Note: the PDK is modified. The flow below ran on IHP SG13G2 with a modified .lib file, in which the cells' delays, pin capacitances and power were randomly rescaled. The results are therefore not those of the original IHP SG13G2. The other PDK files (.lef, .gds, wire RC) are unchanged.

## config.mk

```make
export PLATFORM = ihp-sg13g2
export DESIGN_NAME = training_sample_buffer
export DESIGN_NICKNAME = d
export VERILOG_FILES = /design/src/rtl/nn_pkg.sv /design/src/rtl/pin_strobe_sync.sv /design/src/rtl/training_sample_buffer.sv
export SDC_FILE = /design/constraint.sdc
export NUM_CORES = 1
export LEC_CHECK = 0
export ABC_AREA = 0
export BUFFER_PORTS_ARGS = -buffer_cell sg13g2_buf_4
export CAP_MARGIN = 15
export CORE_MARGIN = 22
export CORE_UTILIZATION = 45
export CTS_CLUSTER_DIAMETER = 80
export DETAILED_ROUTE_END_ITERATION = 7
export LIB_FILES = /design/modified/sg13g2_stdcell_typ_1p20V_25C.lib
export PLACE_DENSITY_LB_ADDON = 0.15
export REMOVE_ABC_BUFFERS = 1
export SLEW_MARGIN = 25
export SYNTH_ARGS = -nofsm -noshare
export SYNTH_HDL_FRONTEND = slang
export SYNTH_SLANG_ARGS = --single-unit
export TNS_END_PERCENT = 10
```

## constraint.sdc

```tcl
create_clock -name clk_i -period 2.6 [get_ports clk_i]
set_clock_uncertainty 0.1 [all_clocks]
set_input_delay 0 -clock clk_i [delete_from_list [all_inputs] [get_ports clk_i]]
set_output_delay 0 -clock clk_i [all_outputs]
set_load 0.03 [all_outputs]
```

## src/rtl/nn_pkg.sv

```systemverilog
// nn_pkg: widths shared across the training datapath and the sample-buffer state encoding.
package nn_pkg;
    localparam int NN_X_W = 4;
    localparam int NN_T_W = 4;
    typedef enum logic [1:0] {
        SB_EMPTY   = 2'd0,
        SB_LOADING = 2'd1,
        SB_RUN     = 2'd2,
        SB_DONE    = 2'd3
    } sbuf_state_t;
endpackage

```

## src/rtl/pin_strobe_sync.sv

```systemverilog
// pin_strobe_sync: two-flop synchronizer for an asynchronous pin plus a one-cycle rising-edge pulse.
module pin_strobe_sync (
    input  logic clk,
    input  logic rst,
    input  logic pin,
    output logic stb
);
    logic [2:0] sh;
    always_ff @(posedge clk or posedge rst)
        if (rst) sh <= '0;
        else sh <= {sh[1:0], pin};
    assign stb = sh[1] & ~sh[2];
endmodule

```

## src/rtl/training_sample_buffer.sv

```systemverilog
// training_sample_buffer: stores training samples and replays them one per backprop pass, epoch after epoch.
// Optional epoch limit / DONE state is built when SAMPLE_BUF_EPOCH_LIMIT_EN is defined.
module training_sample_buffer
    import nn_pkg::*;
#(
    parameter int DEPTH      = 8,
    parameter int X_W        = NN_X_W,
    parameter int T_W        = NN_T_W,
    parameter int EPOCH_W    = 8,
    parameter int MAX_EPOCHS = 16
) (
    input  logic                     clk_i,
    input  logic                     rst_i,
    input  logic                     en_i,
    input  logic                     load_i,
    input  logic [X_W-1:0]           x_wr_i,
    input  logic [T_W-1:0]           t_wr_i,
    input  logic                     start_i,
    input  logic                     next_i,
    input  logic                     clear_i,
    output logic [X_W-1:0]           x_o,
    output logic [T_W-1:0]           target_o,
    output logic                     valid_o,
    output logic [$clog2(DEPTH):0]   count_o,
    output logic [$clog2(DEPTH)-1:0] idx_o,
    output logic [EPOCH_W-1:0]       epoch_o,
    output logic                     full_o,
    output logic                     overflow_o,
    output logic                     done_o
);
    localparam int AW = $clog2(DEPTH);
    localparam int CW = AW + 1;
    sbuf_state_t state, state_n;
    logic [CW-1:0] count, count_n;
    logic [AW-1:0] idx, idx_n;
    logic [EPOCH_W-1:0] epoch, epoch_n, epoch_inc;
    logic ovf, ovf_n, wr_stb, wr_en, wrap;
    logic [X_W+T_W-1:0] mem [DEPTH];

    pin_strobe_sync u_load_sync (
        .clk (clk_i),
        .rst (rst_i),
        .pin (load_i),
        .stb (wr_stb)
    );

    assign wrap      = CW'(idx) + CW'(1) == count;
    assign epoch_inc = &epoch ? epoch : epoch + 1'b1;

    always_comb begin
        state_n = state;
        count_n = count;
        idx_n   = idx;
        epoch_n = epoch;
        ovf_n   = ovf;
        wr_en   = 1'b0;
        if (clear_i) begin
            state_n = SB_EMPTY;
            count_n = '0;
            idx_n   = '0;
            epoch_n = '0;
            ovf_n   = 1'b0;
        end else begin
            case (state)
                SB_EMPTY: if (wr_stb) begin
                    wr_en   = 1'b1;
                    count_n = CW'(1);
                    state_n = SB_LOADING;
                end
                SB_LOADING: if (start_i) begin
                    state_n = SB_RUN;
                    idx_n   = '0;
                end else if (wr_stb) begin
                    wr_en   = count != CW'(DEPTH);
                    count_n = wr_en ? count + 1'b1 : count;
                    ovf_n   = ovf | ~wr_en;
                end
                SB_RUN: if (next_i) begin
                    idx_n   = wrap ? '0 : idx + 1'b1;
                    epoch_n = wrap ? epoch_inc : epoch;
`ifdef SAMPLE_BUF_EPOCH_LIMIT_EN
                    if (wrap && epoch_inc == EPOCH_W'(MAX_EPOCHS)) state_n = SB_DONE;
`endif
                end
                default: ;
            endcase
        end
    end

    // Sample storage is frozen outside LOADING/EMPTY, so no reset is needed.
    always_ff @(posedge clk_i)
        if (en_i && wr_en) mem[count[AW-1:0]] <= {x_wr_i, t_wr_i};

    always_ff @(posedge clk_i or posedge rst_i)
        if (rst_i) begin
            state    <= SB_EMPTY;
            count    <= '0;
            idx      <= '0;
            epoch    <= '0;
            ovf      <= 1'b0;
            valid_o  <= 1'b0;
            x_o      <= '0;
            target_o <= '0;
        end else if (en_i) begin
            state   <= state_n;
            count   <= count_n;
            idx     <= idx_n;
            epoch   <= epoch_n;
            ovf     <= ovf_n;
            valid_o <= state == SB_RUN && state_n == SB_RUN;
            // Registered read: the presented sample lags the index by one cycle.
            if (state_n == SB_EMPTY) {x_o, target_o} <= '0;
            else if (state == SB_RUN) {x_o, target_o} <= mem[idx];
        end

    assign count_o    = count;
    assign idx_o      = idx;
    assign epoch_o    = epoch;
    assign full_o     = count == CW'(DEPTH);
    assign overflow_o = ovf;
`ifdef SAMPLE_BUF_EPOCH_LIMIT_EN
    assign done_o = state == SB_DONE;
`else
    logic unused_max;
    assign unused_max = MAX_EPOCHS[0];
    assign done_o     = 1'b0;
`endif
endmodule

```

## ihp-sg13g2_excerpts/config.mk

```make
# Excerpt of ihp-sg13g2/config.mk
# A value set with ?= is a default, which the design's own settings replace.
export DONT_USE_CELLS += \
sg13g2_lgcp_1 \
sg13g2_sighold \
sg13g2_slgcp_1 \
sg13g2_dfrbp_2
export IO_PLACER_V ?= Metal2
export IO_PLACER_H ?= Metal3
export CORE_MARGIN ?= 17.5
export PLACE_DENSITY ?= 0.65
export MIN_ROUTING_LAYER    ?= Metal2
export MAX_ROUTING_LAYER    ?= Metal5
```

## ihp-sg13g2_excerpts/tech.lef

```lef
# Excerpt of ihp-sg13g2/lef/sg13g2_tech.lef
LAYER Metal1
  TYPE ROUTING ;
  DIRECTION HORIZONTAL ;
  PITCH 0.42 ;
  WIDTH 0.16 ;
END Metal1
LAYER Metal2
  TYPE ROUTING ;
  DIRECTION VERTICAL ;
  PITCH 0.48 ;
  WIDTH 0.20 ;
END Metal2
LAYER Metal3
  TYPE ROUTING ;
  DIRECTION HORIZONTAL ;
  PITCH 0.42 ;
  WIDTH 0.20 ;
END Metal3
LAYER Metal4
  TYPE ROUTING ;
  DIRECTION VERTICAL ;
  PITCH 0.48 ;
  WIDTH 0.20 ;
END Metal4
LAYER Metal5
  TYPE ROUTING ;
  DIRECTION HORIZONTAL ;
  PITCH 0.42 ;
  WIDTH 0.20 ;
END Metal5
# Excerpt of ihp-sg13g2/lef/sg13g2_stdcell.lef
SITE CoreSite
  CLASS CORE ;
  SIZE 0.48 BY 3.78 ;
END CoreSite
```

## ihp-sg13g2_excerpts/setRC.tcl

```tcl
# Excerpt of ihp-sg13g2/setRC.tcl
# Resistance in kohm and capacitance in pF, per um of wire. Final timing uses extracted values instead.
set_layer_rc -layer Metal2 -resistance 2.53519E-03 -capacitance 1.69121E-04
set_layer_rc -layer Metal3 -resistance 1.54329E-03 -capacitance 1.82832E-04
set_layer_rc -layer Metal4 -resistance 6.31424E-04 -capacitance 1.66454E-04
set_layer_rc -layer Metal5 -resistance 6.84051E-04 -capacitance 8.57431E-05
set_wire_rc -signal -resistance 2.07259E-03 -capacitance 1.73072E-04
set_wire_rc -clock -resistance 2.48603E-03 -capacitance 1.44812E-04
```

## ihp-sg13g2_excerpts/modified/cells.lib

```liberty
/* Modified .lib (not the original IHP SG13G2 values) */
/* An excerpt, not the whole library; the values are the modified ones that the flow read. It holds,
   for a selection of cell families, the type with the most total area after synthesis. Some cells
   of the worst setup path after synthesis are included. Delay tables are given for some arcs of
   that path, cut to the rows and columns near its slews and loads. Of an arc's conditions, only
   those that set its delay on the path are kept. The other tables are samples, cut to their first
   index points. Everything else is left out. */
/* /design/modified/sg13g2_stdcell_typ_1p20V_25C.lib (modified) */
library (sg13g2_stdcell_typ_1p20V_25C) {
  delay_model : table_lookup;
  capacitive_load_unit (1,pf);
  leakage_power_unit : "1pW";
  time_unit : "1ns";
  voltage_unit : "1V";
  nom_voltage : 1.2;
  power_lut_template (POWER_7x7ds1) {
    variable_1 : input_transition_time;
    variable_2 : total_output_net_capacitance;
  }
  lu_table_template (TIMING_DELAY_7x7ds1) {
    variable_1 : input_net_transition;
    variable_2 : total_output_net_capacitance;
  }
  power_lut_template (passive_POWER_7x1ds1) {
    variable_1 : input_transition_time;
  }
  cell (sg13g2_a21oi_1) {
    area : 9.072;
    cell_leakage_power : 152.254;
    pin (Y) {
      direction : "output";
      function : "!((A1*A2)+B1)";
    }
    pin (A1) {
      direction : "input";
      capacitance : 0.00244128;
    }
    pin (A2) {
      direction : "input";
      capacitance : 0.00247009;
    }
    pin (B1) {
      direction : "input";
      capacitance : 0.00233141;
    }
  }
  cell (sg13g2_a221oi_1) {
    area : 14.5152;
    pin (Y) {
      direction : "output";
      function : "!((A1*A2)+(B1*B2)+C1)";
      timing () {
        related_pin : "B2";
        timing_sense : negative_unate;
        timing_type : combinational;
        when : "(A1 * !A2 * B1 * !C1)";
        cell_rise (TIMING_DELAY_7x7ds1) {
          index_1 ("0.0186, 0.0966");
          index_2 ("0.001, 0.0234");
          values ( \
            "0.101969, 0.291555", \
            "0.129454, 0.320711" \
          );
        }
      }
    }
    pin (A1) {
      direction : "input";
      capacitance : 0.00240291;
    }
    pin (A2) {
      direction : "input";
      capacitance : 0.002432;
    }
    pin (B1) {
      direction : "input";
      capacitance : 0.00236887;
    }
    pin (B2) {
      direction : "input";
      capacitance : 0.00244668;
    }
    pin (C1) {
      direction : "input";
      capacitance : 0.00231328;
    }
  }
  cell (sg13g2_and4_1) {
    area : 14.5152;
    cell_leakage_power : 309.894;
    pin (X) {
      direction : "output";
      function : "(A*B*C*D)";
      timing () {
        related_pin : "A";
        timing_sense : positive_unate;
        timing_type : combinational;
        cell_rise (TIMING_DELAY_7x7ds1) {
          index_1 ("0.0186, 0.0966");
          index_2 ("0.001, 0.0234");
          values ( \
            "0.126299, 0.218282", \
            "0.159685, 0.252428" \
          );
        }
      }
    }
    pin (A) {
      direction : "input";
      capacitance : 0.00168254;
    }
    pin (B) {
      direction : "input";
      capacitance : 0.00177201;
    }
    pin (C) {
      direction : "input";
      capacitance : 0.00176874;
    }
    pin (D) {
      direction : "input";
      capacitance : 0.0017744;
    }
  }
  cell (sg13g2_buf_1) {
    area : 7.2576;
    cell_leakage_power : 119.142;
    pin (X) {
      direction : "output";
      function : "A";
    }
    pin (A) {
      direction : "input";
      capacitance : 0.00156174;
    }
  }
  cell (sg13g2_buf_4) {
    area : 14.5152;
    pin (X) {
      direction : "output";
      function : "A";
      timing () {
        related_pin : "A";
        timing_sense : positive_unate;
        timing_type : combinational;
        cell_fall (TIMING_DELAY_7x7ds1) {
          index_1 ("0.0186, 0.0966");
          index_2 ("0.001, 0.0936, 0.156");
          values ( \
            "0.0437112, 0.0886522, 0.113441", \
            "0.0698916, 0.115539, 0.140437" \
          );
        }
      }
    }
    pin (A) {
      direction : "input";
      capacitance : 0.00255448;
    }
  }
  cell (sg13g2_dfrbpq_1) {
    area : 48.9888;
    cell_leakage_power : 888.298;
    pin (Q) {
      direction : "output";
      function : "IQ";
      timing () {
        related_pin : "CLK";
        timing_sense : non_unate;
        timing_type : rising_edge;
        cell_rise (TIMING_DELAY_7x7ds1) {
          index_1 ("0.0186, 0.0966, 0.174");
          index_2 ("0.0234, 0.039");
          values ( \
            "0.225987, 0.270169", \
            "0.264896, 0.309197", \
            "0.290955, 0.335244" \
          );
        }
      }
    }
    pin (CLK) {
      direction : "input";
      capacitance : 0.00213265;
      internal_power () {
        rise_power (passive_POWER_7x1ds1) {
          index_1 ("0.0186, 0.0966, 0.174");
          values ( \
            "0.0114887, 0.0110869, 0.0111144" \
          );
        }
      }
    }
    pin (D) {
      direction : "input";
      capacitance : 0.00109311;
    }
    pin (RESET_B) {
      direction : "input";
      capacitance : 0.00391673;
    }
    ff (IQ,IQN) {
      clear : "RESET_B'";
      clocked_on : "CLK";
      next_state : "D";
    }
  }
  cell (sg13g2_inv_1) {
    area : 5.4432;
    cell_leakage_power : 104.585;
    pin (Y) {
      direction : "output";
      function : "!(A)";
      timing () {
        related_pin : "A";
        timing_sense : negative_unate;
        timing_type : combinational;
        cell_rise (TIMING_DELAY_7x7ds1) {
          index_1 ("0.0186, 0.0966");
          index_2 ("0.001, 0.0234, 0.039");
          values ( \
            "0.0125445, 0.0517871, 0.0781636", \
            "0.0242984, 0.0777012, 0.105129" \
          );
        }
      }
    }
    pin (A) {
      direction : "input";
      capacitance : 0.00186384;
    }
  }
  cell (sg13g2_mux2_1) {
    area : 18.144;
    cell_leakage_power : 384.289;
    pin (X) {
      direction : "output";
      function : "(!S*A0)+(S*A1)";
      timing () {
        related_pin : "A0";
        timing_sense : positive_unate;
        timing_type : combinational;
        cell_rise (TIMING_DELAY_7x7ds1) {
          index_1 ("0.0186, 0.0966, 0.174");
          index_2 ("0.001, 0.0234, 0.039");
          values ( \
            "0.0598771, 0.1134, 0.147043", \
            "0.0867929, 0.140568, 0.174284", \
            "0.105109, 0.159561, 0.193385" \
          );
        }
      }
      internal_power () {
        related_pin : "S";
        rise_power (POWER_7x7ds1) {
          index_1 ("0.0186, 0.0966, 0.174");
          index_2 ("0.001, 0.0234, 0.039");
          values ( \
            "0.0114367, 0.0119163, 0.0119509", \
            "0.0113216, 0.0117769, 0.0118505", \
            "0.0112823, 0.0116484, 0.011726" \
          );
        }
      }
    }
    pin (A0) {
      direction : "input";
      capacitance : 0.00230786;
    }
    pin (A1) {
      direction : "input";
      capacitance : 0.00239423;
    }
    pin (S) {
      direction : "input";
      capacitance : 0.00419176;
    }
  }
  cell (sg13g2_nand2_1) {
    area : 7.2576;
    cell_leakage_power : 160.054;
    pin (Y) {
      direction : "output";
      function : "!(A*B)";
      internal_power () {
        related_pin : "B";
        rise_power (POWER_7x7ds1) {
          index_1 ("0.0186, 0.0966");
          index_2 ("0.001, 0.0234");
          values ( \
            "0.00178388, 0.0019188", \
            "0.00164437, 0.00179431" \
          );
        }
      }
    }
    pin (A) {
      direction : "input";
      capacitance : 0.00259734;
    }
    pin (B) {
      direction : "input";
      capacitance : 0.00268031;
    }
  }
  cell (sg13g2_nand2_2) {
    area : 10.8864;
    pin (Y) {
      direction : "output";
      function : "!(A*B)";
      timing () {
        related_pin : "B";
        timing_sense : negative_unate;
        timing_type : combinational;
        cell_fall (TIMING_DELAY_7x7ds1) {
          index_1 ("0.0186, 0.0966");
          index_2 ("0.001, 0.0468");
          values ( \
            "0.0221363, 0.0879021", \
            "0.0378546, 0.112301" \
          );
        }
      }
    }
    pin (A) {
      direction : "input";
      capacitance : 0.00503246;
    }
    pin (B) {
      direction : "input";
      capacitance : 0.00514182;
    }
  }
  cell (sg13g2_nor2_1) {
    area : 7.2576;
    cell_leakage_power : 101.996;
    pin (Y) {
      direction : "output";
      function : "!(A+B)";
      timing () {
        related_pin : "A";
        timing_sense : negative_unate;
        timing_type : combinational;
        cell_rise (TIMING_DELAY_7x7ds1) {
          index_1 ("0.0186, 0.0966");
          index_2 ("0.001, 0.0234, 0.039");
          values ( \
            "0.0314609, 0.129688, 0.197022", \
            "0.049208, 0.15303, 0.220591" \
          );
        }
      }
    }
    pin (A) {
      direction : "input";
      capacitance : 0.00301027;
    }
    pin (B) {
      direction : "input";
      capacitance : 0.00288987;
    }
  }
  cell (sg13g2_o21ai_1) {
    area : 9.072;
    cell_leakage_power : 150.702;
    pin (Y) {
      direction : "output";
      function : "!((A1+A2)*B1)";
      timing () {
        related_pin : "A1";
        timing_sense : negative_unate;
        timing_type : combinational;
        cell_rise (TIMING_DELAY_7x7ds1) {
          index_1 ("0.0186, 0.0966");
          index_2 ("0.001, 0.0234, 0.039");
          values ( \
            "0.0474575, 0.158775, 0.234999", \
            "0.0676973, 0.181783, 0.258207" \
          );
        }
      }
    }
    pin (A1) {
      direction : "input";
      capacitance : 0.00320297;
    }
    pin (A2) {
      direction : "input";
      capacitance : 0.00317357;
    }
    pin (B1) {
      direction : "input";
      capacitance : 0.00304915;
    }
  }
  cell (sg13g2_or4_1) {
    area : 14.5152;
    cell_leakage_power : 206.021;
    pin (X) {
      direction : "output";
      function : "(A+B+C+D)";
      timing () {
        related_pin : "D";
        timing_sense : positive_unate;
        timing_type : combinational;
        cell_fall (TIMING_DELAY_7x7ds1) {
          index_1 ("0.0186, 0.0966, 0.174");
          index_2 ("0.001, 0.0234, 0.039");
          values ( \
            "0.101316, 0.163756, 0.193921", \
            "0.119935, 0.182629, 0.212521", \
            "0.137195, 0.200177, 0.230288" \
          );
        }
      }
    }
    pin (A) {
      direction : "input";
      capacitance : 0.00238082;
    }
    pin (B) {
      direction : "input";
      capacitance : 0.00229738;
    }
    pin (C) {
      direction : "input";
      capacitance : 0.00226724;
    }
    pin (D) {
      direction : "input";
      capacitance : 0.00219171;
    }
  }
  cell (sg13g2_tiehi) {
    area : 7.2576;
    cell_leakage_power : 117.874;
    pin (L_HI) {
      direction : "output";
      function : "1";
    }
  }
  cell (sg13g2_xnor2_1) {
    area : 14.5152;
    cell_leakage_power : 364.214;
    pin (Y) {
      direction : "output";
      function : "!(A^B)";
      timing () {
        related_pin : "A";
        timing_sense : positive_unate;
        timing_type : combinational;
        when : "B";
        cell_fall (TIMING_DELAY_7x7ds1) {
          index_1 ("0.0186, 0.0966, 0.174");
          index_2 ("0.001, 0.0234");
          values ( \
            "0.0427158, 0.10077", \
            "0.0640404, 0.122216", \
            "0.0781044, 0.136567" \
          );
        }
      }
    }
    pin (A) {
      direction : "input";
      capacitance : 0.00410391;
    }
    pin (B) {
      direction : "input";
      capacitance : 0.00371447;
    }
  }
}
```

# results with the modified .lib
# --- Use of the excerpt's cells after synthesis ---
synth_cell_usage:
  columns: ["cell", "count", "area_um2"]
  rows:
  - ["dfrbpq_1", 94, 4604.9]
  - ["mux2_1", 66, 1197.5]
  - ["nand2_1", 38, 275.8]
  - ["buf_1", 25, 181.4]
  - ["o21ai_1", 20, 181.4]
  - ["or4_1", 10, 145.2]
  - ["a21oi_1", 15, 136.1]
  - ["nor2_1", 14, 101.6]
  - ["buf_4", 6, 87.1]
  - ["inv_1", 16, 87.1]
  - ["a221oi_1", 5, 72.6]
  - ["and4_1", 2, 29.0]
  - ["xnor2_1", 1, 14.5]
  - ["nand2_2", 1, 10.9]
  - ["tiehi", 1, 7.3]
  - ["other types (24)", 104, 1580.2]
  - ["all cells", 418, 8712.6]

# --- Worst setup path after synthesis, arc by arc ---
# No wires, ideal clock.
synth_launch:
  path_type: "reg2reg"
  launch_clk_at_ns: 0.0000
synth_arcs:
  columns: ["cell", "pins", "edge_in_out", "in_slew_ns", "load_cap_pF", "cell_delay_ns", "out_arrival_ns"]
  rows:
  - ["dfrbpq_1", "CLK->Q", "rise->rise", 0.0000, 0.0360, 0.2524, 0.2524]
  - ["buf_8", "A->X", "rise->rise", 0.1567, 0.0168, 0.0834, 0.3358]
  - ["buf_16", "A->X", "rise->rise", 0.0201, 0.0406, 0.0452, 0.3810]
  - ["nand2_2", "B->Y", "rise->fall", 0.0169, 0.0120, 0.0375, 0.4185]
  - ["xnor2_1", "A->Y", "fall->fall", 0.0322, 0.0024, 0.0502, 0.4687]
  - ["buf_4", "A->X", "fall->fall", 0.0223, 0.0242, 0.0562, 0.5249]
  - ["or4_1", "C->X", "fall->fall", 0.0234, 0.0100, 0.1459, 0.6709]
  - ["or4_1", "D->X", "fall->fall", 0.0464, 0.0024, 0.1118, 0.7827]
  - ["a221oi_1", "B2->Y", "fall->rise", 0.0290, 0.0011, 0.1063, 0.8890]
synth_path_end:
  arrival_ns: 0.8890
  required_ns: 2.3620
  path_slack_ns: 1.4730

# results with the modified .lib
==> results_dict.tcl <==
set metrics [dict create \
    status "complete, but fails checks" \
    violations "max-fanout violations" \
    start_kind "register" \
    wl_metal4_um 329 \
    synthTopCellsByArea "dfrbpq_1 53%, mux2_1 14%, mux4_1 7.0%, nand2_1 3.2%, buf_1 2.1%" \
    synthSimpleGateAreaFrac_pct 13.1 \
    synth-seq-area-share_pct 52.9 \
    layout.nets 552 \
    hold_viol 0 \
    fmax_ghz 0.706 \
    end_kind "register" \
    grt_max_degree 17 \
    cap_viol_max_count 0 \
    vias 3287 \
    maxSlewHeadroom_pct 79.6 \
    regArea_um2 4600 \
    drv_fanout 1 \
    drc 0 \
    critPathMaxStageDelay_ns 0.23 \
    slowest_stage "dfrbpq_1" \
    cts_setup_buffers 0 \
    drt-metal2-wl_um 7830 \
    finalInstanceArea_um2 10500 \
    synth_top_area_share_pct 52.9 \
    min_period_ns 1.42 \
    yosys.area_share.xor_xnor_pct 0.333 \
    crit_chain "buf_1, inv_1, and3_1, a221oi_1, buf_1, buf_1, nor2_1, a221oi_1" \
    synth_area_um2 8710 \
    highest_layer "Metal5" \
    crit_fanout 8 \
    critPathArrivalTime_ns 1.34 \
    slew_viol_final 0 \
    peakVddDrop_uv 3510 \
    cts_sinks 94 \
    placedInstanceArea_um2 9500 \
    portBuffers 40 \
    coreArea_um2 18900 \
    antenna_found_initial 0 \
    synth_warnings 1 \
    cp_data_required_time_ns 2.53 \
    cts_root_buf "buf_8" \
    cts_tree "built" \
    post-route-period-util_pct 54.5 \
    dp_hpwl_um 11100 \
    synthCells 418 \
    cts_resized 0 \
    dr.pass1.iters 4 \
    cp_num_cells 8 \
    diodes 0 \
    syn_area_per_cell_um2 20.8 \
    syn2layout_area_growth_pct 20.4 \
    worst_slew_pin_slew_ns 0.511 \
    worstSetupEndpoint "epoch_o[4]$_DFFE_PP0P_" \
    final_antenna_net_count 0 \
    die_area_um2 33500 \
    crit_family "buffers and inverters" \
    drt-initial-drc-count 175 \
    synth-compound-area-share_pct 6.31 \
    fillers 959 \
    grt_pass1_vias 3526 \
    hold_path_class "input pin to register" \
    multiInputGateArea_um2 3530 \
    viasPerCell 6.12 \
    drt-total-wl_um 15400 \
    worstReg2RegStart "idx_o[0]$_DFFE_PP0P_" \
    grt_first_pass_wirelength_um 24300 \
    wl_metal3_um 7150 \
    place_congestion 0.508 \
    clock_latency_ns 0.17 \
    crit_top_cell "buf_1" \
    p_leak_nw 1140 \
    io_pins 42 \
    num_rows 36 \
    cts_buffers 17 \
    path_clk_slew_ns 0.02 \
    avgRoutedWirePerCell_um 28.6 \
    track_usage_pct 6.53 \
    rsz0062_at_grt "false" \
    ys_ff_latch 94 \
    final-setup-viol-count 0 \
    reg2reg_to "epoch_o[4]$_DFFE_PP0P_" \
    die-width_um 183 \
    overflow 0 \
    drive_gt1_share_pct 12.1 \
    taps 0 \
    die_h_um 183 \
    muxShareOfSynthArea_pct 20.7 \
    rrSetupSlack_ns 1.18 \
    ys_types 39 \
    power_density_nw_per_um2 398 \
    cts_buffer_depth 2 \
    path_buf_inv 4 \
    yosysTopAreaCell "dfrbpq_1" \
    fin_tns_setup_ns 0 \
    synth_comb_area_leader "multiplexers" \
    htree_num_levels 4 \
    crit_start "idx_o[0]$_DFFE_PP0P_" \
    start_util_pct 46.2 \
    hold_buffers 13 \
    reg2reg_depth 8 \
    worstSetupPathType "register to register" \
]
cells by family (layout without fill, tap and decap cells):
family                    after synthesis  count (layout)
and+or+nand+nor                       122             122
DFF                                    94              94
muxes                                  82              82
buffers and inverters                  63             119
AOI/OAI and AO/OA                      53              53
other                                   2              65
xor gates and xnor gates                2               2
cells in the final DEF (no fill, tap or decap), drive strengths merged:
| master | n |
|---|---|
| dfrbpq | 94 |
| buf | 89 |
| mux2 | 66 |
| tiehi | 64 |
| nand2 | 39 |
| o21ai | 20 |
| inv | 17 |
| mux4 | 16 |
| a21oi | 15 |
| nor2 | 15 |
| nand3 | 13 |
| dlygate4sd3 | 13 |
| or4 | 10 |
| a21o | 10 |
| nor3 | 8 |
| nor4 | 7 |
| nand2b | 7 |
| nor2b | 6 |
| a221oi | 5 |
| nand4 | 4 |
| a22oi | 3 |
| or2 | 3 |
| or3 | 3 |
| and3 | 2 |
| nand3b | 2 |
| and4 | 2 |
| xor2 | 1 |
| xnor2 | 1 |
| and2 | 1 |
| tielo | 1 |
how the worst min path moves through the flow:
| stage | startpoint | cells past startpoint | to | slack [ns] |
|---|---|---|---|---|
| finish | next_i | 5 | epoch_o[3]$_DFFE_PP0P_ | 0.03 |
| floorplan | load_i | 0 | u_load_sync.sh[0]$_DFF_PP0_ | -0.07 |
| detailed placement | load_i | 1 | u_load_sync.sh[0]$_DFF_PP0_ | -0.03 |
| CTS | next_i | 5 | epoch_o[2]$_DFFE_PP0P_ | 0.02 |
| global route | next_i | 5 | epoch_o[3]$_DFFE_PP0P_ | 0.04 |
| global placement | load_i | 1 | u_load_sync.sh[0]$_DFF_PP0_ | -0.03 |
state kept, by name, indices dropped and copies added, names as in the netlist:
register        count
target_o            4
x_o                 4
overflow_o          1
u_load_sync.sh      3
count_o             4
state               2
epoch_o             8
idx_o               3
valid_o             1
mem                64
worst reg2reg max path, stage delays in order (launching register included):
cell and delay, ns:
dfrbpq_1 0.23, buf_1 0.20, inv_1 0.05, and3_1 0.08, a221oi_1 0.21, buf_1 0.14, buf_1 0.10, nor2_1 0.05
a221oi_1 0.12
power breakdown:
group          switching [mW]  internal [mW]
Clock                   0.341           1.17
Combinational           0.159          0.228
Sequential             0.0510           2.22
Total                   0.552           3.62
routing by layer:
metal	vias up	GRT usage [%]
Metal3	50	10.8
Metal4	3	0.283
Metal2	1496	15.7
Metal1	1738	-
Metal5	-	0
through the flow:
stage	hold WS (ns)	worst slack, ns	power, mW	std cells	util, %
CTS	0.0204	1.23	4.20	537	55.6
global placement	-0.0255	1.27	2.65	505	50.3
floorplan	-0.0671	0.765	2.52	435	-
detailed placement	-0.0253	1.22	2.65	505	50.3
global route	0.0362	1.08	4.29	537	55.6
finish	0.0326	1.18	4.18	537	55.6
synthesized netlist by cell type:
| cell | number |
|---|---|
| dfrbpq_1 | 94 |
| mux2_1 | 66 |
| nand2_1 | 38 |
| buf_1 | 25 |
| o21ai_1 | 20 |
| inv_1 | 16 |
| mux4_1 | 16 |
| a21oi_1 | 15 |
| nor2_1 | 14 |
| nand3_1 | 13 |
| buf_2 | 12 |
| a21o_1 | 10 |
| or4_1 | 10 |
| nor3_1 | 7 |
| nor4_1 | 7 |
| buf_4 | 6 |
| nand2b_1 | 6 |
| a221oi_1 | 5 |
| nor2b_1 | 5 |
| nand4_1 | 4 |
| a22oi_1 | 3 |
| or2_1 | 3 |
| or3_1 | 3 |
| and3_1 | 2 |
| and4_1 | 2 |
| buf_8 | 2 |
| nand3b_1 | 2 |
| and2_1 | 1 |
| buf_16 | 1 |
| inv_2 | 1 |
| nand2_2 | 1 |
| nand2b_2 | 1 |
| nor2_2 | 1 |
| nor2b_2 | 1 |
| nor3_2 | 1 |
| tiehi | 1 |
| tielo | 1 |
| xnor2_1 | 1 |
| xor2_1 | 1 |
cell type report:
type | count | share of cell area [%]
inverter | 17 | 0.900
timing repair buffer | 83 | 9.64
sequential | 94 | 43.9
multi-input combinational | 259 | 33.6
clock buffer | 19 | 7.42
tie | 65 | 4.50
No activity file was read; power rests on OpenSTA's default activity.
